This run uses the IHP SG13G2 PDK with a modified .lib file. The gates' delay, capacitance and power values were changed, so the results differ from those of the original IHP SG13G2. The other PDK files (.lef, .gds, wire RC) are unchanged.

[config.mk]
export PLATFORM = ihp-sg13g2
export DESIGN_NAME = jtag_tap_controller_flat
export DESIGN_NICKNAME = d
export VERILOG_FILES = /design/src/rtl/jtag_pkg.sv /design/src/rtl/jtag_tap_controller_if.sv /design/src/rtl/jtag_tap_fsm.sv /design/src/rtl/jtag_tap_controller.sv /design/src/flat_wrapper.sv
export SDC_FILE = /design/constraint.sdc
export NUM_CORES = 1
export LEC_CHECK = 0
export ABC_AREA = 1
export CAP_MARGIN = 15
export CORE_ASPECT_RATIO = 1.1
export CORE_MARGIN = 24
export CORE_UTILIZATION = 50
export DETAILED_ROUTE_END_ITERATION = 12
export DONT_BUFFER_PORTS = 1
export LIB_FILES = /design/modified/sg13g2_stdcell_typ_1p20V_25C.lib
export PLACE_DENSITY = 0.66
export SYNTH_ARGS = -nofsm -noshare
export SYNTH_HDL_FRONTEND = slang
export SYNTH_SLANG_ARGS = --single-unit
[constraint.sdc]
create_clock -name tck -period 0.8 [get_ports tck]
set_input_delay 0.08 -clock tck [delete_from_list [all_inputs] [get_ports tck]]
set_output_delay 0.08 -clock tck [all_outputs]
set_load 0.05 [all_outputs]
[src/rtl/jtag_pkg.sv]
// Shared TAP definitions: state encoding, opcodes, boundary-scan control bit map.
package jtag_pkg;

    localparam int unsigned STATE_W    = 4;
    localparam int unsigned OPCODE_W   = 4;
    localparam int unsigned BSR_CTRL_W = 4;

    typedef enum logic [STATE_W-1:0] {
        ST_TLR    = 4'hF,
        ST_RTI    = 4'hC,
        ST_SEL_DR = 4'h7,
        ST_CAP_DR = 4'h6,
        ST_SH_DR  = 4'h2,
        ST_EX1_DR = 4'h1,
        ST_PA_DR  = 4'h3,
        ST_EX2_DR = 4'h0,
        ST_UP_DR  = 4'h5,
        ST_SEL_IR = 4'h4,
        ST_CAP_IR = 4'hE,
        ST_SH_IR  = 4'hA,
        ST_EX1_IR = 4'h9,
        ST_PA_IR  = 4'hB,
        ST_EX2_IR = 4'h8,
        ST_UP_IR  = 4'hD
    } tap_state_e;

    localparam logic [OPCODE_W-1:0] OP_EXTEST  = 4'b0000;
    localparam logic [OPCODE_W-1:0] OP_SAMPLE  = 4'b0001;
    localparam logic [OPCODE_W-1:0] OP_IDCODE  = 4'b0010;
    localparam logic [OPCODE_W-1:0] OP_BYPASS  = 4'b1111;
    localparam logic [OPCODE_W-1:0] IR_CAPTURE = 4'b0101;

    localparam int unsigned BSR_CAPTURE = 0;
    localparam int unsigned BSR_SHIFT   = 1;
    localparam int unsigned BSR_UPDATE  = 2;
    localparam int unsigned BSR_MODE    = 3;

endpackage

[src/rtl/jtag_tap_controller_if.sv]
// JTAG pin-side bundle plus the boundary-scan chain hookup.
interface jtag_tap_controller_if #(
    parameter int unsigned IR_WIDTH = 4
);
    logic                tms;
    logic                tdi;
    logic                bsr_tdo;
    logic                tdo;
    logic                tdo_en;
    logic [3:0]          bsr_control;
    logic [3:0]          tap_state;
    logic [IR_WIDTH-1:0] ir_value;

    modport master (
        output tms, tdi, bsr_tdo,
        input  tdo, tdo_en, bsr_control, tap_state, ir_value
    );

    modport slave (
        input  tms, tdi, bsr_tdo,
        output tdo, tdo_en, bsr_control, tap_state, ir_value
    );
endinterface

[src/rtl/jtag_tap_fsm.sv]
// 16-state 1149.1 TAP state machine; next state depends on tms only.
module jtag_tap_fsm
    import jtag_pkg::*;
(
    input  logic       tck,
    input  logic       reset,
    input  logic       tms,
    output tap_state_e state,
    output tap_state_e next_state_c
);

    // State register; reset overrides tms
    always_ff @(posedge tck) begin
        if (reset) state <= ST_TLR;
        else       state <= next_state_c;
    end

    // TAP transition graph
    always_comb begin
        next_state_c = state;
        case (state)
            ST_TLR:    next_state_c = tms ? ST_TLR    : ST_RTI;
            ST_RTI:    next_state_c = tms ? ST_SEL_DR : ST_RTI;
            ST_SEL_DR: next_state_c = tms ? ST_SEL_IR : ST_CAP_DR;
            ST_CAP_DR: next_state_c = tms ? ST_EX1_DR : ST_SH_DR;
            ST_SH_DR:  next_state_c = tms ? ST_EX1_DR : ST_SH_DR;
            ST_EX1_DR: next_state_c = tms ? ST_UP_DR  : ST_PA_DR;
            ST_PA_DR:  next_state_c = tms ? ST_EX2_DR : ST_PA_DR;
            ST_EX2_DR: next_state_c = tms ? ST_UP_DR  : ST_SH_DR;
            ST_UP_DR:  next_state_c = tms ? ST_SEL_DR : ST_RTI;
            ST_SEL_IR: next_state_c = tms ? ST_TLR    : ST_CAP_IR;
            ST_CAP_IR: next_state_c = tms ? ST_EX1_IR : ST_SH_IR;
            ST_SH_IR:  next_state_c = tms ? ST_EX1_IR : ST_SH_IR;
            ST_EX1_IR: next_state_c = tms ? ST_UP_IR  : ST_PA_IR;
            ST_PA_IR:  next_state_c = tms ? ST_EX2_IR : ST_PA_IR;
            ST_EX2_IR: next_state_c = tms ? ST_UP_IR  : ST_SH_IR;
            ST_UP_IR:  next_state_c = tms ? ST_SEL_DR : ST_RTI;
            default:   next_state_c = ST_TLR;
        endcase
    end

endmodule

[src/rtl/jtag_tap_controller.sv]
// TAP controller: instruction register, BYPASS/IDCODE registers, BSR control and TDO mux.
module jtag_tap_controller
    import jtag_pkg::*;
#(
    parameter int unsigned IR_WIDTH     = 4,
    parameter logic [31:0] IDCODE_VALUE = 32'h1500_1687
)(
    input  logic                   tck,
    input  logic                   reset,
    jtag_tap_controller_if.slave   bus
);

    localparam logic [IR_WIDTH-1:0] IR_EXTEST  = IR_WIDTH'(OP_EXTEST);
    localparam logic [IR_WIDTH-1:0] IR_SAMPLE  = IR_WIDTH'(OP_SAMPLE);
    localparam logic [IR_WIDTH-1:0] IR_IDCODE  = IR_WIDTH'(OP_IDCODE);
    localparam logic [IR_WIDTH-1:0] IR_CAP_VAL = IR_WIDTH'(IR_CAPTURE);

    tap_state_e          state;
    tap_state_e          next_state_c;
    logic [IR_WIDTH-1:0] ir_shift;
    logic [IR_WIDTH-1:0] ir_value;
    logic                bypass_reg;
    logic [31:0]         idcode_reg;

    logic                enter_tlr_c;
    logic                sel_bsr_c;
    logic                sel_extest_c;
    logic                sel_idcode_c;
    logic                sel_bypass_c;
    logic                tdo_c;
    logic                tdo_en_c;
    logic [BSR_CTRL_W-1:0] bsr_control_c;

    jtag_tap_fsm u_fsm (
        .tck          (tck),
        .reset        (reset),
        .tms          (bus.tms),
        .state        (state),
        .next_state_c (next_state_c)
    );

    // Instruction decode; unknown opcodes fall back to BYPASS
    always_comb begin
        enter_tlr_c  = reset || (next_state_c == ST_TLR);
        sel_extest_c = (ir_value == IR_EXTEST);
        sel_bsr_c    = sel_extest_c || (ir_value == IR_SAMPLE);
        sel_idcode_c = (ir_value == IR_IDCODE);
        sel_bypass_c = !sel_bsr_c && !sel_idcode_c;
    end

    // IR shift/update path; entering TLR restores IDCODE and the capture pattern
    always_ff @(posedge tck) begin
        if (enter_tlr_c) begin
            ir_shift <= IR_CAP_VAL;
            ir_value <= IR_IDCODE;
        end else begin
            case (state)
                ST_CAP_IR: ir_shift <= IR_CAP_VAL;
                ST_SH_IR:  ir_shift <= {bus.tdi, ir_shift[IR_WIDTH-1:1]};
                ST_UP_IR:  ir_value <= ir_shift;
                default:   ;
            endcase
        end
    end

    // BYPASS and IDCODE data registers
    always_ff @(posedge tck) begin
        if (reset) begin
            bypass_reg <= 1'b0;
            idcode_reg <= IDCODE_VALUE;
        end else if (state == ST_CAP_DR) begin
            if (sel_bypass_c) bypass_reg <= 1'b0;
            if (sel_idcode_c) idcode_reg <= IDCODE_VALUE;
        end else if (state == ST_SH_DR) begin
            if (sel_bypass_c) bypass_reg <= bus.tdi;
            if (sel_idcode_c) idcode_reg <= {bus.tdi, idcode_reg[31:1]};
        end
    end

    // Output decode from registered state and active instruction only
    always_comb begin
        tdo_c         = 1'b0;
        tdo_en_c      = 1'b0;
        bsr_control_c = '0;

        bsr_control_c[BSR_MODE]    = sel_extest_c;
        bsr_control_c[BSR_CAPTURE] = sel_bsr_c && (state == ST_CAP_DR);
        bsr_control_c[BSR_SHIFT]   = sel_bsr_c && (state == ST_SH_DR);
        bsr_control_c[BSR_UPDATE]  = sel_bsr_c && (state == ST_UP_DR);

        if (state == ST_SH_IR) begin
            tdo_en_c = 1'b1;
            tdo_c    = ir_shift[0];
        end else if (state == ST_SH_DR) begin
            tdo_en_c = 1'b1;
            if (sel_bsr_c)         tdo_c = bus.bsr_tdo;
            else if (sel_idcode_c) tdo_c = idcode_reg[0];
            else                   tdo_c = bypass_reg;
        end
    end

    assign bus.tdo         = tdo_c;
    assign bus.tdo_en      = tdo_en_c;
    assign bus.bsr_control = bsr_control_c;
    assign bus.tap_state   = 4'(state);
    assign bus.ir_value    = ir_value;

endmodule

[src/flat_wrapper.sv]
// flat-port wrapper written by rule: the top's interface ports become plain ports
module jtag_tap_controller_flat import jtag_pkg::*;
#(
    parameter int unsigned IR_WIDTH     = 4,
    parameter logic [31:0] IDCODE_VALUE = 32'h1500_1687
)
  (tck, reset, bus_tms, bus_tdi, bus_bsr_tdo, bus_tdo, bus_tdo_en, bus_bsr_control, bus_tap_state, bus_ir_value);
  jtag_tap_controller_if #(.IR_WIDTH(IR_WIDTH)) bus_i ();
  input  logic tck;
  input  logic reset;
  input wire logic [$bits(bus_i.tms)-1:0] bus_tms;
  input wire logic [$bits(bus_i.tdi)-1:0] bus_tdi;
  input wire logic [$bits(bus_i.bsr_tdo)-1:0] bus_bsr_tdo;
  output wire logic [$bits(bus_i.tdo)-1:0] bus_tdo;
  output wire logic [$bits(bus_i.tdo_en)-1:0] bus_tdo_en;
  output wire logic [$bits(bus_i.bsr_control)-1:0] bus_bsr_control;
  output wire logic [$bits(bus_i.tap_state)-1:0] bus_tap_state;
  output wire logic [$bits(bus_i.ir_value)-1:0] bus_ir_value;
  assign bus_i.tms = bus_tms;
  assign bus_i.tdi = bus_tdi;
  assign bus_i.bsr_tdo = bus_bsr_tdo;
  assign bus_tdo = bus_i.tdo;
  assign bus_tdo_en = bus_i.tdo_en;
  assign bus_bsr_control = bus_i.bsr_control;
  assign bus_tap_state = bus_i.tap_state;
  assign bus_ir_value = bus_i.ir_value;
  jtag_tap_controller #(.IR_WIDTH(IR_WIDTH), .IDCODE_VALUE(IDCODE_VALUE)) u_core (.tck(tck), .reset(reset), .bus(bus_i));
endmodule
[ihp-sg13g2_excerpts/config.mk]
# From ihp-sg13g2/config.mk (excerpt)
# A value set with ?= is a default, which the design's own settings replace.
export DONT_USE_CELLS += \
sg13g2_lgcp_1 \
sg13g2_sighold \
sg13g2_slgcp_1 \
sg13g2_dfrbp_2
export MIN_ROUTING_LAYER    ?= Metal2
export MAX_ROUTING_LAYER    ?= Metal5
[ihp-sg13g2_excerpts/tech.lef]
# From ihp-sg13g2/lef/sg13g2_tech.lef (excerpt)
LAYER Metal1
  TYPE ROUTING ;
  DIRECTION HORIZONTAL ;
  PITCH 0.42 ;
  WIDTH 0.16 ;
END Metal1
LAYER Metal2
  TYPE ROUTING ;
  DIRECTION VERTICAL ;
  PITCH 0.48 ;
  WIDTH 0.20 ;
END Metal2
LAYER Metal3
  TYPE ROUTING ;
  DIRECTION HORIZONTAL ;
  PITCH 0.42 ;
  WIDTH 0.20 ;
END Metal3
LAYER Metal4
  TYPE ROUTING ;
  DIRECTION VERTICAL ;
  PITCH 0.48 ;
  WIDTH 0.20 ;
END Metal4
LAYER Metal5
  TYPE ROUTING ;
  DIRECTION HORIZONTAL ;
  PITCH 0.42 ;
  WIDTH 0.20 ;
END Metal5
# From ihp-sg13g2/lef/sg13g2_stdcell.lef (excerpt)
SITE CoreSite
  CLASS CORE ;
  SIZE 0.48 BY 3.78 ;
END CoreSite
[ihp-sg13g2_excerpts/setRC.tcl]
# From ihp-sg13g2/setRC.tcl (excerpt)
# Resistance in kohm and capacitance in pF, per um of wire. Final timing uses extracted values instead.
set_layer_rc -layer Metal2 -resistance 2.53519E-03 -capacitance 1.69121E-04
set_layer_rc -layer Metal3 -resistance 1.54329E-03 -capacitance 1.82832E-04
set_layer_rc -layer Metal4 -resistance 6.31424E-04 -capacitance 1.66454E-04
set_layer_rc -layer Metal5 -resistance 6.84051E-04 -capacitance 8.57431E-05
set_wire_rc -signal -resistance 2.07259E-03 -capacitance 1.73072E-04
set_wire_rc -clock -resistance 2.48603E-03 -capacitance 1.44812E-04
[ihp-sg13g2_excerpts/modified/cells.lib]
/* Modified .lib (not the original IHP SG13G2 values) */
/* Excerpt of the modified library that the flow read. It holds, for a selection of cell families,
   the type with the most total area after synthesis of run 1. Some cells of the worst setup path
   after layout of run 1 are included. Some of that path's arcs have their delay table, with only
   the index points near the path's slews and loads. Where several tables fit an arc's edges, the
   slowest sets its delay; tables that set no delay on this path are left out. The other tables are
   samples, cut to their first index points. Everything else is left out. */
/* /design/modified/sg13g2_stdcell_typ_1p20V_25C.lib (modified) */
library (sg13g2_stdcell_typ_1p20V_25C) {
  delay_model : table_lookup;
  capacitive_load_unit (1,pf);
  leakage_power_unit : "1pW";
  time_unit : "1ns";
  voltage_unit : "1V";
  nom_voltage : 1.2;
  power_lut_template (POWER_7x7ds1) {
    variable_1 : input_transition_time;
    variable_2 : total_output_net_capacitance;
  }
  lu_table_template (TIMING_DELAY_7x7ds1) {
    variable_1 : input_net_transition;
    variable_2 : total_output_net_capacitance;
  }
  power_lut_template (passive_POWER_7x1ds1) {
    variable_1 : input_transition_time;
  }
  cell (sg13g2_a21oi_1) {
    area : 9.072;
    cell_leakage_power : 84.713;
    pin (Y) {
      direction : "output";
      function : "!((A1*A2)+B1)";
      timing () {
        related_pin : "B1";
        timing_sense : negative_unate;
        timing_type : combinational;
        when : "(A1 * !A2)";
        cell_rise (TIMING_DELAY_7x7ds1) {
          index_1 ("0.0186, 0.0966");
          index_2 ("0.001, 0.0234");
          values ( \
            "0.0446943, 0.179661", \
            "0.0721889, 0.21525" \
          );
        }
      }
    }
    pin (A1) {
      direction : "input";
      capacitance : 0.00256183;
    }
    pin (A2) {
      direction : "input";
      capacitance : 0.00259207;
    }
    pin (B1) {
      direction : "input";
      capacitance : 0.00244655;
    }
  }
  cell (sg13g2_buf_1) {
    area : 7.2576;
    cell_leakage_power : 68.3965;
    pin (X) {
      direction : "output";
      function : "A";
    }
    pin (A) {
      direction : "input";
      capacitance : 0.00151647;
    }
  }
  cell (sg13g2_buf_8) {
    area : 23.5872;
    pin (X) {
      direction : "output";
      function : "A";
      timing () {
        related_pin : "A";
        timing_sense : positive_unate;
        timing_type : combinational;
        cell_rise (TIMING_DELAY_7x7ds1) {
          index_1 ("0.0186, 0.0966");
          index_2 ("0.001, 0.1872");
          values ( \
            "0.0424615, 0.0978204", \
            "0.0711957, 0.127448" \
          );
        }
      }
    }
    pin (A) {
      direction : "input";
      capacitance : 0.00573907;
    }
  }
  cell (sg13g2_dfrbpq_1) {
    area : 48.9888;
    cell_leakage_power : 321.625;
    pin (Q) {
      direction : "output";
      function : "IQ";
    }
    pin (CLK) {
      direction : "input";
      capacitance : 0.00182799;
      internal_power () {
        rise_power (passive_POWER_7x1ds1) {
          index_1 ("0.0186, 0.0966, 0.174");
          values ( \
            "0.00950025, 0.00916803, 0.00919073" \
          );
        }
      }
    }
    pin (D) {
      direction : "input";
      capacitance : 0.000936949;
    }
    pin (RESET_B) {
      direction : "input";
      capacitance : 0.0033572;
    }
    ff (IQ,IQN) {
      clear : "RESET_B'";
      clocked_on : "CLK";
      next_state : "D";
    }
  }
  cell (sg13g2_dfrbpq_2) {
    area : 50.8032;
    pin (Q) {
      direction : "output";
      function : "IQ";
      timing () {
        related_pin : "CLK";
        timing_sense : non_unate;
        timing_type : rising_edge;
        cell_fall (TIMING_DELAY_7x7ds1) {
          index_1 ("0.0186, 0.0966, 0.174");
          index_2 ("0.001, 0.0468");
          values ( \
            "0.110085, 0.151252", \
            "0.134886, 0.176005", \
            "0.151594, 0.192709" \
          );
        }
      }
    }
    pin (CLK) {
      direction : "input";
      capacitance : 0.00183418;
    }
    pin (D) {
      direction : "input";
      capacitance : 0.000939365;
    }
    pin (RESET_B) {
      direction : "input";
      capacitance : 0.00338628;
    }
    ff (IQ,IQN) {
      clear : "RESET_B'";
      clocked_on : "CLK";
      next_state : "D";
    }
  }
  cell (sg13g2_inv_1) {
    area : 5.4432;
    cell_leakage_power : 64.2633;
    pin (Y) {
      direction : "output";
      function : "!(A)";
    }
    pin (A) {
      direction : "input";
      capacitance : 0.00260938;
    }
  }
  cell (sg13g2_inv_4) {
    area : 10.8864;
    pin (Y) {
      direction : "output";
      function : "!(A)";
      timing () {
        related_pin : "A";
        timing_sense : negative_unate;
        timing_type : combinational;
        cell_rise (TIMING_DELAY_7x7ds1) {
          index_1 ("0.0186, 0.0966");
          index_2 ("0.001, 0.0936");
          values ( \
            "0.013368, 0.0675277", \
            "0.0248528, 0.101459" \
          );
        }
      }
    }
    pin (A) {
      direction : "input";
      capacitance : 0.0102112;
    }
  }
  cell (sg13g2_nand2_1) {
    area : 7.2576;
    cell_leakage_power : 60.1217;
    pin (Y) {
      direction : "output";
      function : "!(A*B)";
      timing () {
        related_pin : "A";
        timing_sense : negative_unate;
        timing_type : combinational;
        cell_fall (TIMING_DELAY_7x7ds1) {
          index_1 ("0.0186, 0.0966");
          index_2 ("0.001, 0.0234");
          values ( \
            "0.0198985, 0.0819337", \
            "0.0349346, 0.109295" \
          );
        }
      }
      internal_power () {
        related_pin : "B";
        rise_power (POWER_7x7ds1) {
          index_1 ("0.0186, 0.0966");
          index_2 ("0.001, 0.0234, 0.039");
          values ( \
            "0.0020716, 0.00222829, 0.00220208", \
            "0.00190959, 0.00208372, 0.00208924" \
          );
        }
      }
    }
    pin (A) {
      direction : "input";
      capacitance : 0.00190471;
    }
    pin (B) {
      direction : "input";
      capacitance : 0.00196556;
    }
  }
  cell (sg13g2_nor2_2) {
    area : 10.8864;
    pin (Y) {
      direction : "output";
      function : "!(A+B)";
      timing () {
        related_pin : "A";
        timing_sense : negative_unate;
        timing_type : combinational;
        cell_rise (TIMING_DELAY_7x7ds1) {
          index_1 ("0.0186, 0.0966, 0.174");
          index_2 ("0.001, 0.0234, 0.039");
          values ( \
            "0.0338794, 0.0913346, 0.130342", \
            "0.0539462, 0.117732, 0.157424", \
            "0.0641477, 0.138228, 0.180235" \
          );
        }
      }
    }
    pin (A) {
      direction : "input";
      capacitance : 0.00504889;
    }
    pin (B) {
      direction : "input";
      capacitance : 0.00487576;
    }
  }
  cell (sg13g2_nor2b_1) {
    area : 9.072;
    cell_leakage_power : 118.535;
    pin (Y) {
      direction : "output";
      function : "!(A+!B_N)";
    }
    pin (A) {
      direction : "input";
      capacitance : 0.00254343;
    }
    pin (B_N) {
      direction : "input";
      capacitance : 0.00197136;
    }
  }
  cell (sg13g2_o21ai_1) {
    area : 9.072;
    cell_leakage_power : 119.042;
    pin (Y) {
      direction : "output";
      function : "!((A1+A2)*B1)";
      timing () {
        related_pin : "B1";
        timing_sense : negative_unate;
        timing_type : combinational;
        when : "(!A1 * A2)";
        cell_rise (TIMING_DELAY_7x7ds1) {
          index_1 ("0.0186, 0.0966");
          index_2 ("0.001, 0.0234, 0.039");
          values ( \
            "0.0201827, 0.0799745, 0.120236", \
            "0.0384938, 0.113387, 0.154524" \
          );
        }
      }
      internal_power () {
        related_pin : "B1";
        rise_power (POWER_7x7ds1) {
          index_1 ("0.0186, 0.0966, 0.174");
          index_2 ("0.001, 0.0234");
          values ( \
            "0.00198506, 0.00258703", \
            "0.00180529, 0.00231037", \
            "0.00197909, 0.00214082" \
          );
        }
      }
    }
    pin (A1) {
      direction : "input";
      capacitance : 0.00246123;
    }
    pin (A2) {
      direction : "input";
      capacitance : 0.00243864;
    }
    pin (B1) {
      direction : "input";
      capacitance : 0.00234303;
    }
  }
  cell (sg13g2_tiehi) {
    area : 7.2576;
    cell_leakage_power : 40.0656;
    pin (L_HI) {
      direction : "output";
      function : "1";
    }
  }
}
# results with the modified .lib
; Word level (Yosys, flattened, before mapping)
; Index checks and enable logic that the tools add are counted.
[word_totals]
ff_bits = 45
output_inout_bits = 14
input_bits = 5
[classes]
n_eq_ne = 18
n_reduce_logical = 17
muxes = 28
[op_table]
columns = cell, n
row1 = 2-to-1 mux 32 bit, 4
row2 = case mux 4 bit (12 select lines), 1
row3 = == test 4 bit (second input constant), 9
row4 = == test 4 x 3 -> 1 bit (second input constant), 4
row5 = == test 4 x 2 -> 1 bit (second input constant), 3
row6 = 2-to-1 mux 2 bit, 6
row7 = 2-to-1 mux 3 bit, 4
row8 = 2-to-1 mux 1 bit, 11
row9 = == test 4 x 1 -> 1 bit (second input constant), 2
row10 = zero test 4 bit, 2
row11 = case mux 4 bit (2 select lines), 1
row12 = logical AND 1 bit, 4
row13 = 2-to-1 mux 4 bit, 1
row14 = AND reduction 2 bit, 2
row15 = nonzero test 2 bit, 2
row16 = OR reduction 2 bit, 2
row17 = OR reduction 3 bit, 1
row18 = zero test 1 bit, 2
row19 = logical OR 1 bit, 2

; Longest topological paths before layout
; Gate-level depths: netlist of run 1.
[logic_depth]
word_depth = 7
ltp_mapped = 11

; Hierarchy
; A second synthesis of run 1 with hierarchy kept.
[unflattened]
hier_cells = 318
area_unflattened_um2 = 4427.1
[modules_own_cells]
columns = mod, cells_per_inst, seq_area_each_um2, instances, area_each_um2
row1 = jtag_tap_controller, 280, 2008.5, 1, 3980.8
row2 = jtag_tap_fsm, 38, 196.0, 1, 446.3

; Worst setup path before layout of run 1
; OpenSTA, ideal clock, no wires.
[synth_path]
path_kind = reg2out
start = reg u_core.ir_value[2], in the netlist u_core.bus.ir_value[2]
end = out bus_bsr_control[2]
required_ps = 720
path_slack_ps = -172
stages_incl_launch_ff = 4
t_arrival_ps = 892
cell_sequence = dfrbpq_1 > nor2_2 > nand2_1 > nor4_1
[synth_between]
elab_chain_cells = 3
[synth_lines]
columns = item, line
row1 = start: declaration, jtag_tap_controller.sv:21  ; logic [IR_WIDTH-1:0] ir_value;
row2 = start signal: assignment, jtag_tap_controller.sv:60  ; ST_UP_IR: ir_value <= ir_shift;
row3 = == test 4 x 1 -> 1 bit or zero test 4 bit (tied branches), "jtag_tap_controller.sv:46, jtag_tap_controller.sv:45"
row4 = logical OR 1 bit *, jtag_tap_controller.sv:46  ; sel_bsr_c = sel_extest_c || (ir_value == IR_SAMPLE);
row5 = logical AND 1 bit *, jtag_tap_controller.sv:89  ; bsr_control_c[BSR_UPDATE] = sel_bsr_c && (state == ST_UP_DR);
row6 = end: declaration, flat_wrapper.sv:16  ; output wire logic [$bits(bus_i.bsr_control)-1:0] bus_bsr_control;
; Every way passes the cells marked *; elsewhere a longest branch is shown, timed or not.

; Worst setup path in the final report of run 1
[layout_path]
start = reg u_core.u_fsm.state[0]
end = out bus_tdo
[layout_between]
elab_chain_cells = 3
[layout_lines]
columns = item, line
row1 = start: declaration, jtag_tap_fsm.sv:8  ; output tap_state_e state,
row2 = start signal: assignment, jtag_tap_fsm.sv:15  ; else state <= next_state_c;
row3 = == test 4 x 2 -> 1 bit, jtag_tap_controller.sv:94  ; end else if (state == ST_SH_DR) begin
row4 = 2-to-1 mux 1 bit, jtag_tap_controller.sv:94
row5 = 2-to-1 mux 1 bit *, jtag_tap_controller.sv:91  ; if (state == ST_SH_IR) begin
row6 = end: declaration, flat_wrapper.sv:14  ; output wire logic [$bits(bus_i.tdo)-1:0] bus_tdo;
; Marked as above.

; The excerpt's cells in the synthesized netlist of run 1
[synth_cell_usage]
columns = cell, n, area_um2
row1 = dfrbpq_1, 45, 2204.5
row2 = nand2_1, 86, 624.2
row3 = o21ai_1, 41, 372.0
row4 = inv_1, 45, 244.9
row5 = nor2b_1, 22, 199.6
row6 = buf_1, 13, 94.3
row7 = nor2_2, 2, 21.8
row8 = a21oi_1, 2, 18.1
row9 = tiehi, 1, 7.3
row10 = types not in the excerpt (6), 45, 397.4
row11 = all cells, 302, 4184.0

; Cell delays on the worst setup path of the routed design of run 1
; With extracted wires. A load is pins plus wire; the timer also models wire resistance, so a delay can differ from the table's value at that load.
[layout_path_start]
path_kind = reg2out
launch_clock_arrival_ns = 0.1500
[layout_path_arcs]
columns = cell, arc, edge_in_out, input_wire_delay_ns, input_transition_ns, fanout, load_pF, arc_delay_ns
row1 = dfrbpq_2, CLK -> Q, rise -> fall, 0.0000, 0.0278, 5, 0.0248, 0.1340
row2 = inv_4, A -> Y, fall -> rise, 0.0006, 0.0335, 3, 0.0159, 0.0249
row3 = nand2_2, A -> Y, rise -> fall, 0.0002, 0.0204, 2, 0.0099, 0.0316
row4 = nor2_2, A -> Y, fall -> rise, 0.0001, 0.0277, 3, 0.0098, 0.0590
row5 = nand2_2, A -> Y, rise -> fall, 0.0001, 0.0503, 2, 0.0070, 0.0333
row6 = a21oi_1, B1 -> Y, fall -> rise, 0.0000, 0.0249, 1, 0.0026, 0.0567
row7 = nand2_1, A -> Y, rise -> fall, 0.0000, 0.0496, 1, 0.0052, 0.0384
row8 = o21ai_1, B1 -> Y, fall -> rise, 0.0000, 0.0299, 1, 0.0070, 0.0394
row9 = buf_8, A -> X, rise -> rise, 0.0000, 0.0783, 1, 0.0525, 0.0796
[layout_path_end]
t_arrival_ns = 0.6488
required_ns = 0.7200
path_slack_ns = 0.0712

# results with the modified .lib
==> results of run 1 <==
## metrics by stage
stage                     power [µW]  area (µm²)  setup slack [ns]  utilization [%]
after floorplan                 3065        4520           0.01280                -
after global placement          3173        4683           0.08641            59.42
after detailed placement        3179        4683           0.09134            59.42
after CTS                       4156        4912           0.01300            62.32
after global routing            4327        4964         -0.004309            62.98
final                           4119        4964           0.07124            62.98
## synth_stat cells
cell type,instances
nand2_1,86
nand2b_1,10
nand4_1,1
buf_1,13
nor2b_1,22
nand3_1,22
inv_1,45
tiehi,1
nor2_2,2
dfrbpq_1,45
buf_2,3
o21ai_1,41
nor2_1,8
nor4_1,1
a21oi_1,2
## per-layer routing
metal   global-route usage, %  vias up
Metal4                      0        0
Metal5                      0        -
Metal1                      -     1092
Metal3                  7.337       33
Metal2                  12.48      790
## power by group
part / internal, µW / switching, µW
Sequential: 2640 / 35.9
Combinational: 174 / 324
Clock: 546 / 400
## final timing paths
check                                         endpoint  depth (start not counted)                   from  slack [ns]
worst max-delay path                           bus_tdo                          8  u_core.u_fsm.state[0]        0.07
worst min-delay path             u_core.u_fsm.state[2]                          2                bus_tms        0.02
worst max register to register  u_core.bus.ir_value[3]                          9  u_core.u_fsm.state[0]        0.09
worst min register to register    u_core.idcode_reg[0]                          2   u_core.idcode_reg[0]        0.19
## cell type report
cell class                      instances  area [µm²]
Sequential cell                        45        2210
Clock buffer                           16       186.9
Fill cell                             430        2918
Timing Repair Buffer                   43       353.8
Inverter                               45       252.2
Tie cell                               45       326.6
Multi-Input combinational cell        195        1635
## kinds of logic (layout without fill, tap and decap cells)
group                  after synthesis  after routing
DFF                                 45             45
other                                1             45
AOI/OAI and AO/OA                   43             43
and+or+nand+nor                    152            152
buffers and inverters               61            104
## worst max-delay path, cell delays in order (launching register included)
cell and delay, ns:
dfrbpq_2 0.13, inv_4 0.02, nand2_2 0.03, nor2_2 0.06
nand2_2 0.03, a21oi_1 0.06, nand2_1 0.04, o21ai_1 0.04
buf_8 0.08
## repair_timing
item / CTS / global route
hold endpoints to repair: 1 / 0
gates resized for setup: 5 / 6
hold buffers: 1 / 0
setup buffers: 0 / 5
setup endpoints to repair: 1 / 1
pin swaps: 0 / 3
==> metrics, run 1 <==
clock latency on the worst-skew pair=0.15 ns; CP Max Fanout=5; syn avg cell area=13.85 µm²; routed length on Metal4=236 µm; flip-flop count of the largest register after layout=32; Die Area=19460 µm²; Syn. warnings=1; largest net degree at the start of global routing=9; vias in the first global route=1858; CTS Sinks=45; Metal3 wire len=roughly 2800 µm; diode count=0; uppermost layer routed=Metal4; post-DR wirelength/cell=16.28 µm; initial core utilization=between 50% and 60%; Post-Synthesis Cells=roughly 300; XOR/XNOR share of the synthesized area=0%; TritonCTS clock tree=built; Tap Cells=0; final setup vio count=0; commonest non-fill, non-tap cell in the layout=nand2_1; kind of start point of the critical path=flip-flop; GRT Total Usage=4.797%; Area Growth Syn to Fin=18.65%; Max clock buf depth=2; global-route wire length before repair=10450 µm; IO Pins=19; post-synthesis register bit count=45; drt total wl=6333 µm; Worst Skew=0.005156 ns; Max-slew headroom=between 90 and 100%; wl on Metal2=3324 µm; critical path type=flip-flop to output pin; min-delay worst type=primary input to flip-flop; CORE AREA=7882 µm²; Slew Limit Fails=0; Max H-tree Level=3; max-cap viol count=0; initial antenna violation count=0; mapped cell area=4184 µm²; Die Span X=~140 µm; worst slew pin tran=around 0.18 ns; Final GP Congestion=0.4831; TNS Setup=0 ns; ratio of cells with drive above 1 in the final layout=8.997%; dominant cells by area after synthesis=dfrbpq_1, nand2_1, o21ai_1; min cycle time layout=0.7288 ns; LEAKAGE=0.1416 µW; Worst Setup End Kind=output pin; post-synth top area share=52.69%; Congestion Overflow GR=0; VDD IR max=4423 µV; most frequent cells in the layout=nand2_1, tiehi, inv_1, dfrbpq_1, o21ai_1; CTS clk-pin slew, worst paths=0.03 ns; Cell Pwr Density=between 800 and 900 nW/µm²; vias=1915; Tcrit/Tclk final=between 90% and 100%; num rows=24; Arr. time, crit path=0.65 ns; Compound-Gate Fraction of Synth Area=9.324%; # DRC=0; initial DRC count=143; TritonRoute pass-1 iters=4; largest family of logic cells by synthesized area=simple AND/OR/NAND/NOR gates; final std cells w/o fill=389; Vias/cell=4.923; CTS root buf=buf_4; max-fanout violation count=0; DPL Wire Length=4773 µm; CP required=about 0.72 ns; worst hold margin=0.02206 ns; leading area contributor after synthesis=dfrbpq_1; die boundary height=between 100 and 150 µm; Hold Vio Cnt, Final=0; remaining antenna violation count=0; status=finished, final reports clean; Simple-Gate Fraction of Synth Area=29.05%; Cells after DPL=367; post-synthesis sequential area ratio=52.69%; IO buf count=0; # nets final=389; CTS Buf Count=9; multiplexer share of the synthesized area=0%; Unique masters post-synth=15; Max Freq=1372 MHz
No activity file was read; power rests on OpenSTA's default activity.
==> run 2: changes to the inputs <==
--- a/config.mk
+++ b/config.mk
@@ -5,7 +5,6 @@
 export SDC_FILE = /design/constraint.sdc
 export NUM_CORES = 1
 export LEC_CHECK = 0
-export ABC_AREA = 1
 export CAP_MARGIN = 15
 export CORE_ASPECT_RATIO = 1.1
 export CORE_MARGIN = 24
# results with the modified .lib
==> metrics, run 2 <==
status=finished with violations; violated checks=negative setup slack; R2R Setup Slk=-0.10 ns (-0.19 ns); mapped cell area=4162 µm² (-0.52%); reg2reg start=u_core.bus.ir_value[2]; IO Pins=19 (unchanged); post-DR wirelength/cell=22.01 µm (+35%); LEAKAGE=0.1165 µW (-18%); initial DRC count=136 (-4.9%); CTS root buf=buf_4; DPL Wire Length=5104 µm (+6.9%); Area Growth Syn to Fin=37.45%; initial core utilization=52.81% (-0.28 points); Congestion Overflow GR=0 (unchanged); Die Area=19400 µm² (-0.34%); critical path type=flip-flop to output pin; leading area contributor after synthesis=dfrbpq_1; drt total wl=7814 µm (+23%); Worst Setup End Kind=output pin; CTS clk-pin slew, worst paths=0.03 ns (about the same); hold depth=2 (unchanged); Max-slew headroom=91.98% (-0.97 points); Syn. warnings=1 (unchanged); most frequent cell after synthesis=dfrbpq_1; worst-path cell chain=buf_2, nor4_1, a21oi_2, nand3b_1, a21oi_2, buf_8; TritonRoute pass-1 iters=4 (unchanged); Tap Cells=0 (unchanged); Final GP Congestion=0.4803 (-0.58%); max-fanout violation count=0 (unchanged); GRT Total Usage=5.770% (+0.97 points); CORE AREA=7882 µm² (unchanged); RSZ-0062 raised after global routing=yes; min cycle time layout=0.9094 ns (+0.1806 ns); CTS Sinks=45 (unchanged); VDD IR max=5326 µV (+20%); Unique masters post-synth=26 (+11); min-delay worst type=primary input to flip-flop; HP Start=reset; dpl ws=-0.06134 ns (-0.1527 ns); Tcrit/Tclk final=113.7% (+23 points); final std cells w/o fill=355 (-8.7%); die boundary height=143.7 µm (-0.17%); CP max stage delay=0.21 ns (+0.08 ns); Filler Cells Inserted=371 (-14%); Die Span X=135.0 µm (-0.17%); Worst Hold End=u_core.u_fsm.state[1]; Hold Vio Cnt, Final=0 (unchanged); largest net degree at the start of global routing=24 (+15); dominant cells by area after synthesis=dfrbpq_1, nand3b_1, a21oi_1; Vias/cell=5.437 (+10%); Max clock buf depth=2 (unchanged); flip-flop count of the largest register after layout=32 (unchanged); Worst Skew=0.006748 ns (+0.001592 ns); Post-Synthesis Cells=246 (-19%); TritonCTS clock tree=built; Max Freq=1100 MHz (-20%); worst slew pin tran=0.2010 ns (+0.02428 ns); kind of start point of the critical path=flip-flop; most frequent CP cell=a21oi_2; remaining antenna violation count=0 (unchanged); most frequent cells in the layout=tiehi, dfrbpq_1, buf_1, nand3b_1, nand2_2; Slew Limit Fails=0 (unchanged); post-synth top area share=52.96% (+0.28 points); setup ws final=-0.1094 ns (-0.1806 ns); CP required=0.72 ns (about the same); final setup vio count=38 (+38); clock latency on the worst-skew pair=0.16 ns (about the same); r2r endpoint=u_core.bypass_reg; IO buf count=0 (unchanged); CTS Buf Count=9 (unchanged); Arr. time, crit path=0.83 ns (+0.18 ns); Cell Pwr Density=748.3 nW/µm² (-9.8%); vias in the first global route=1985 (+6.8%); vias=1930 (+0.78%); commonest non-fill, non-tap cell in the layout=tiehi; max-cap viol count=0 (unchanged); # DRC=0 (unchanged); CP Max Fanout=4 (-1); top post-synthesis cells by count=dfrbpq_1, nand2_1, a21oi_1, nand3b_1; Cells after DPL=317 (-14%); post-synthesis register bit count=45 (unchanged); # nets final=355 (-8.7%); Most used DFF post-synth=dfrbpq_1; global-route wire length before repair=12230 µm (+17%); R2R depth=9 (unchanged); TNS Setup=-2.801 ns (-2.801 ns); CP max stage cell=nor4_1; Max H-tree Level=3 (unchanged); syn avg cell area=16.92 µm² (+22%); ratio of cells with drive above 1 in the final layout=32.68% (+24 points); post-synthesis sequential area ratio=52.96% (+0.28 points); diode count=0 (unchanged); num rows=24 (unchanged); initial antenna violation count=0 (unchanged)
## run 2: cell types whose count changed in the layout (fill, tap and decap cells not counted), moves of 18 or more
cell / change
nand3_1: -18
nand2_1: -73
inv_1: -38
nand3b_1: +23
buf_8: +20
nand2_2: +20
o21ai_1: -24
## run 2: cell families after synthesis
kind of cell	after synthesis	share of synthesized area, %
AOI/OAI and AO/OA	50	11.25
buffers and inverters	31	6.626
DFF	45	52.96
muxes	4	1.744
other	1	0.1744
and+or+nand+nor	115	27.25
## run 2: worst max path at each step
stage,cells after the start,endpoint,from
after floorplan,5,bus_bsr_control[1],u_core.u_fsm.state[0]
after global placement,7,u_core.idcode_reg[11],u_core.bus.ir_value[3]
after detailed placement,7,u_core.idcode_reg[4],u_core.bus.ir_value[3]
after CTS,7,bus_tdo,u_core.bus.ir_value[2]
after global routing,7,u_core.idcode_reg[24],u_core.bus.ir_value[2]
final,6,bus_tdo,u_core.bus.ir_value[2]
## run 2: layer usage
layer	routed length, µm	GRT usage, %	up-vias
Metal5	0	0	-
Metal4	219	0	0
Metal3	2946	7.638	43
Metal2	4648	16.55	845
Metal1	-	-	1042
## run 2: final cells by class
cell class | instances | area, µm² | area share (%)
Clock buffer | 16 | 186.9 | 3.267
Inverter | 6 | 34.47 | 0.6026
Multi-Input combinational cell | 169 | 1903 | 33.27
Sequential cell | 45 | 2217 | 38.76
Tie cell | 45 | 326.6 | 5.709
Timing Repair Buffer | 74 | 1052 | 18.40
## run 2: critical path: cells and delay by family (launching register included)
| kind | cells | cell delay [ns] |
|---|---|---|
| AO/OA/AOI/OAI | 2 | 0.12 |
| AND/OR/NAND/NOR | 2 | 0.25 |
| buffers and inverters | 2 | 0.18 |
| flip-flops | 1 | 0.12 |
## run 2: timing repair
item | CTS | global route
pin swaps | 16 | 5
setup buffers | 11 | 6
resized for setup | 57 | 21
hold endpoints to repair | 23 | 1
setup endpoints to repair | 39 | 40
hold buffers | 1 | 1
## run 2: stage by stage
| stage | area [µm²] | hold WS (ns) | util, % | power (µW) |
|---|---|---|---|---|
| 3_3_place_gp | 4776 | 0.1317 | 60.59 | 3140 |
| 6_report | 5721 | 0.01181 | 72.58 | 4281 |
| 2_1_floorplan | 4728 | 0.1775 | - | 3069 |
| 5_1_grt | 5721 | 0.006121 | 72.58 | 4475 |
| 4_1_cts | 5483 | 0.001842 | 69.57 | 4248 |
| 3_5_place_dp | 4776 | 0.1329 | 60.59 | 3146 |
## run 2: report_power, final
group,switching [µW],internal (µW)
Clock,423,546
Combinational,353,346
Sequential,22.0,2590
Total,799,3480
==> run 3: changes to the inputs <==
==> constraint.sdc (replaced) <==
create_clock -name tck -period 1 [get_ports tck]
set_input_delay 0.1 -clock tck [delete_from_list [all_inputs] [get_ports tck]]
set_output_delay 0.1 -clock tck [all_outputs]
set_load 0.05 [all_outputs]
# results with the modified .lib
==> metrics, run 3 (synthesis gave the netlist of run 2 again) <==
status=finished, final reports clean; Max Freq=1059 MHz; TritonCTS clock tree=built; VDD IR max=4954 µV (-7.0%); TNS Setup=0 ns (+2.801 ns); Die Span X=135.0 µm (unchanged); CP max stage delay=0.17 ns (-0.04 ns); largest net degree at the start of global routing=12 (-50%); CP Max Fanout=8 (+4); post-DR wirelength/cell=20.67 µm (-6.1%); Congestion Overflow GR=0 (unchanged); CTS clk-pin slew, worst paths=0.03 ns (about the same); Internal=2617 µW (-25%); wl on Metal2=3570 µm (-23%); Cell Pwr Density=656.6 nW/µm² (-12%); worst hold margin=0.03718 ns (+0.02537 ns); Gate power share=12.4% (-3.9 points); vias in the first global route=1821 (-8.3%); num rows=24 (unchanged); worst slew pin tran=0.2195 ns (+0.01849 ns); CP required=0.90 ns (+0.18 ns); # nets final=328 (-7.6%); initial DRC count=106 (-22%); Max H-tree Level=3 (unchanged); DPL Wire Length=4619 µm (-9.5%); sequential power share=65.8% (+4.8 points); GRT Total Usage=4.979% (-0.79 points); final setup vio count=0 (-100%); global-route wire length before repair=10830 µm (-11%); max-cap viol count=0 (unchanged); IO buf count=0 (unchanged); initial antenna violation count=0 (unchanged); vias=1791 (-7.2%); worst-path cell chain=nand2b_1, buf_2, or2_1, nor4_2, buf_8; CTS Sinks=45 (unchanged); IO Pins=19 (unchanged); initial core utilization=52.81% (unchanged); # DRC=0 (unchanged); Die Area=19400 µm² (unchanged); routed length on Metal4=70 µm (-68%); flip-flop count of the largest register after layout=32 (unchanged); critical path type=flip-flop to output pin; CORE AREA=7882 µm² (unchanged); Slew Limit Fails=0 (unchanged); Tap Cells=0 (unchanged); Area Growth Syn to Fin=16.17%; die boundary height=143.7 µm (unchanged); clock latency on the worst-skew pair=0.15 ns (about the same); remaining antenna violation count=0 (unchanged); Worst Skew=0.002487 ns (-0.004261 ns); CTS Buf Count=9 (unchanged); max-fanout violation count=0 (unchanged); Arr. time, crit path=0.84 ns (about the same); most frequent cells in the layout=dfrbpq_1, tiehi, buf_1, nand2_1, a21oi_1; min cycle time layout=0.9447 ns; CP max stage cell=or2_1; Max-slew headroom=91.24% (-0.74 points); R2R Setup Slk=0.12 ns (+0.22 ns); Max clock buf depth=2 (unchanged); LEAKAGE=0.1423 µW (+22%); CTS root buf=buf_4; P_sw=557.3 µW (-30%); Worst Setup End Kind=output pin; ratio of cells with drive above 1 in the final layout=10.19% (-22 points); Final GP Congestion=0.4838 (+0.73%); diode count=0 (unchanged); Tcrit/Tclk final=94.47%; Clk network pwr share=21.8% (-0.8 points); switching share of power=17.55% (-1.1 points); kind of start point of the critical path=flip-flop; TritonRoute pass-1 iters=4 (unchanged); Metal3 wire len=3057 µm (+3.8%); min-delay worst type=primary input to flip-flop; drt total wl=6698 µm (-14%); Vias/cell=5.528 (+1.7%); Hold Vio Cnt, Final=0 (unchanged)
## run 3: changes by cell type in the layout (fill, tap and decap cells not counted), moves of 3 or more
cell	change
a21oi_1	+17
a21oi_2	-17
buf_16	-3
buf_2	-7
buf_8	-20
dfrbpq_1	+7
dfrbpq_2	-7
dlygate4sd3_1	+3
nand2_1	+23
nand2_2	-23
## run 3: stage by stage
| step | util (%) | cell area [µm²] | cells | power (µW) | setup WS (ns) |
|---|---|---|---|---|---|
| finish | 61.35 | 4835 | 324 | 3175 | 0.05527 |
| floorplan | - | 4503 | 290 | 2414 | 0.001406 |
| detailed placement | 57.83 | 4558 | 305 | 2471 | 0.07175 |
| CTS | 60.87 | 4797 | 322 | 3201 | 0.02184 |
| global placement | 57.83 | 4558 | 305 | 2470 | 0.07467 |
| global route | 61.35 | 4835 | 324 | 3325 | -0.01751 |
## run 3: path summary, 6_finish.rpt
kind / from / endpoint / depth (start not counted)
hold / removal: reset / u_core.u_fsm.state[0] / 2
hold reg to reg: u_core.idcode_reg[6] / u_core.idcode_reg[6] / 2
setup / recovery: u_core.u_fsm.state[0] / bus_bsr_control[1] / 5
setup reg to reg: u_core.bus.ir_value[2] / u_core.idcode_reg[28] / 6
## run 3: critical path: cells and delay by family (launching register included)
| kind | cells | cell delay [ns] |
|---|---|---|
| buf+inv | 2 | 0.17 |
| flops | 1 | 0.14 |
| simple gates | 3 | 0.38 |
## run 3: power by group through the flow
| stage | clock (µW) | combinational [µW] | sequential (µW) |
|---|---|---|---|
| 6_report | 693 | 393 | 2090 |
| 5_1_grt | 800 | 434 | 2090 |
| 4_1_cts | 724 | 389 | 2090 |
| 3_5_place_dp | 0 | 366 | 2110 |
| 3_3_place_gp | 0 | 365 | 2100 |
| 2_1_floorplan | 0 | 268 | 2150 |
## run 3: layout make-up
cell class	instances	area [µm²]
tie cells	45	326.6
repair buffers	47	415.5
clock buffers	12	157.9
fillers	433	3046
multi-input cells	169	1698
inverters	6	32.66
flip-flops and latches	45	2205
## run 3: layer usage
metal   GRT usage (%)  up-vias  part of all wire (%)
Metal4              0        0                   1.0
Metal2          12.26      787                    53
Metal3          8.139       16                    46
Metal5              0        -                     0
Metal1              -      988                     -
## run 3: repair_timing
action                                  4_1_cts  5_1_grt
hold buffers                                  5        0
gates resized for setup                       0        7
hold endpoints to repair                     11        0
endpoints found under the setup margin        0       24
setup buffers                                 0        1
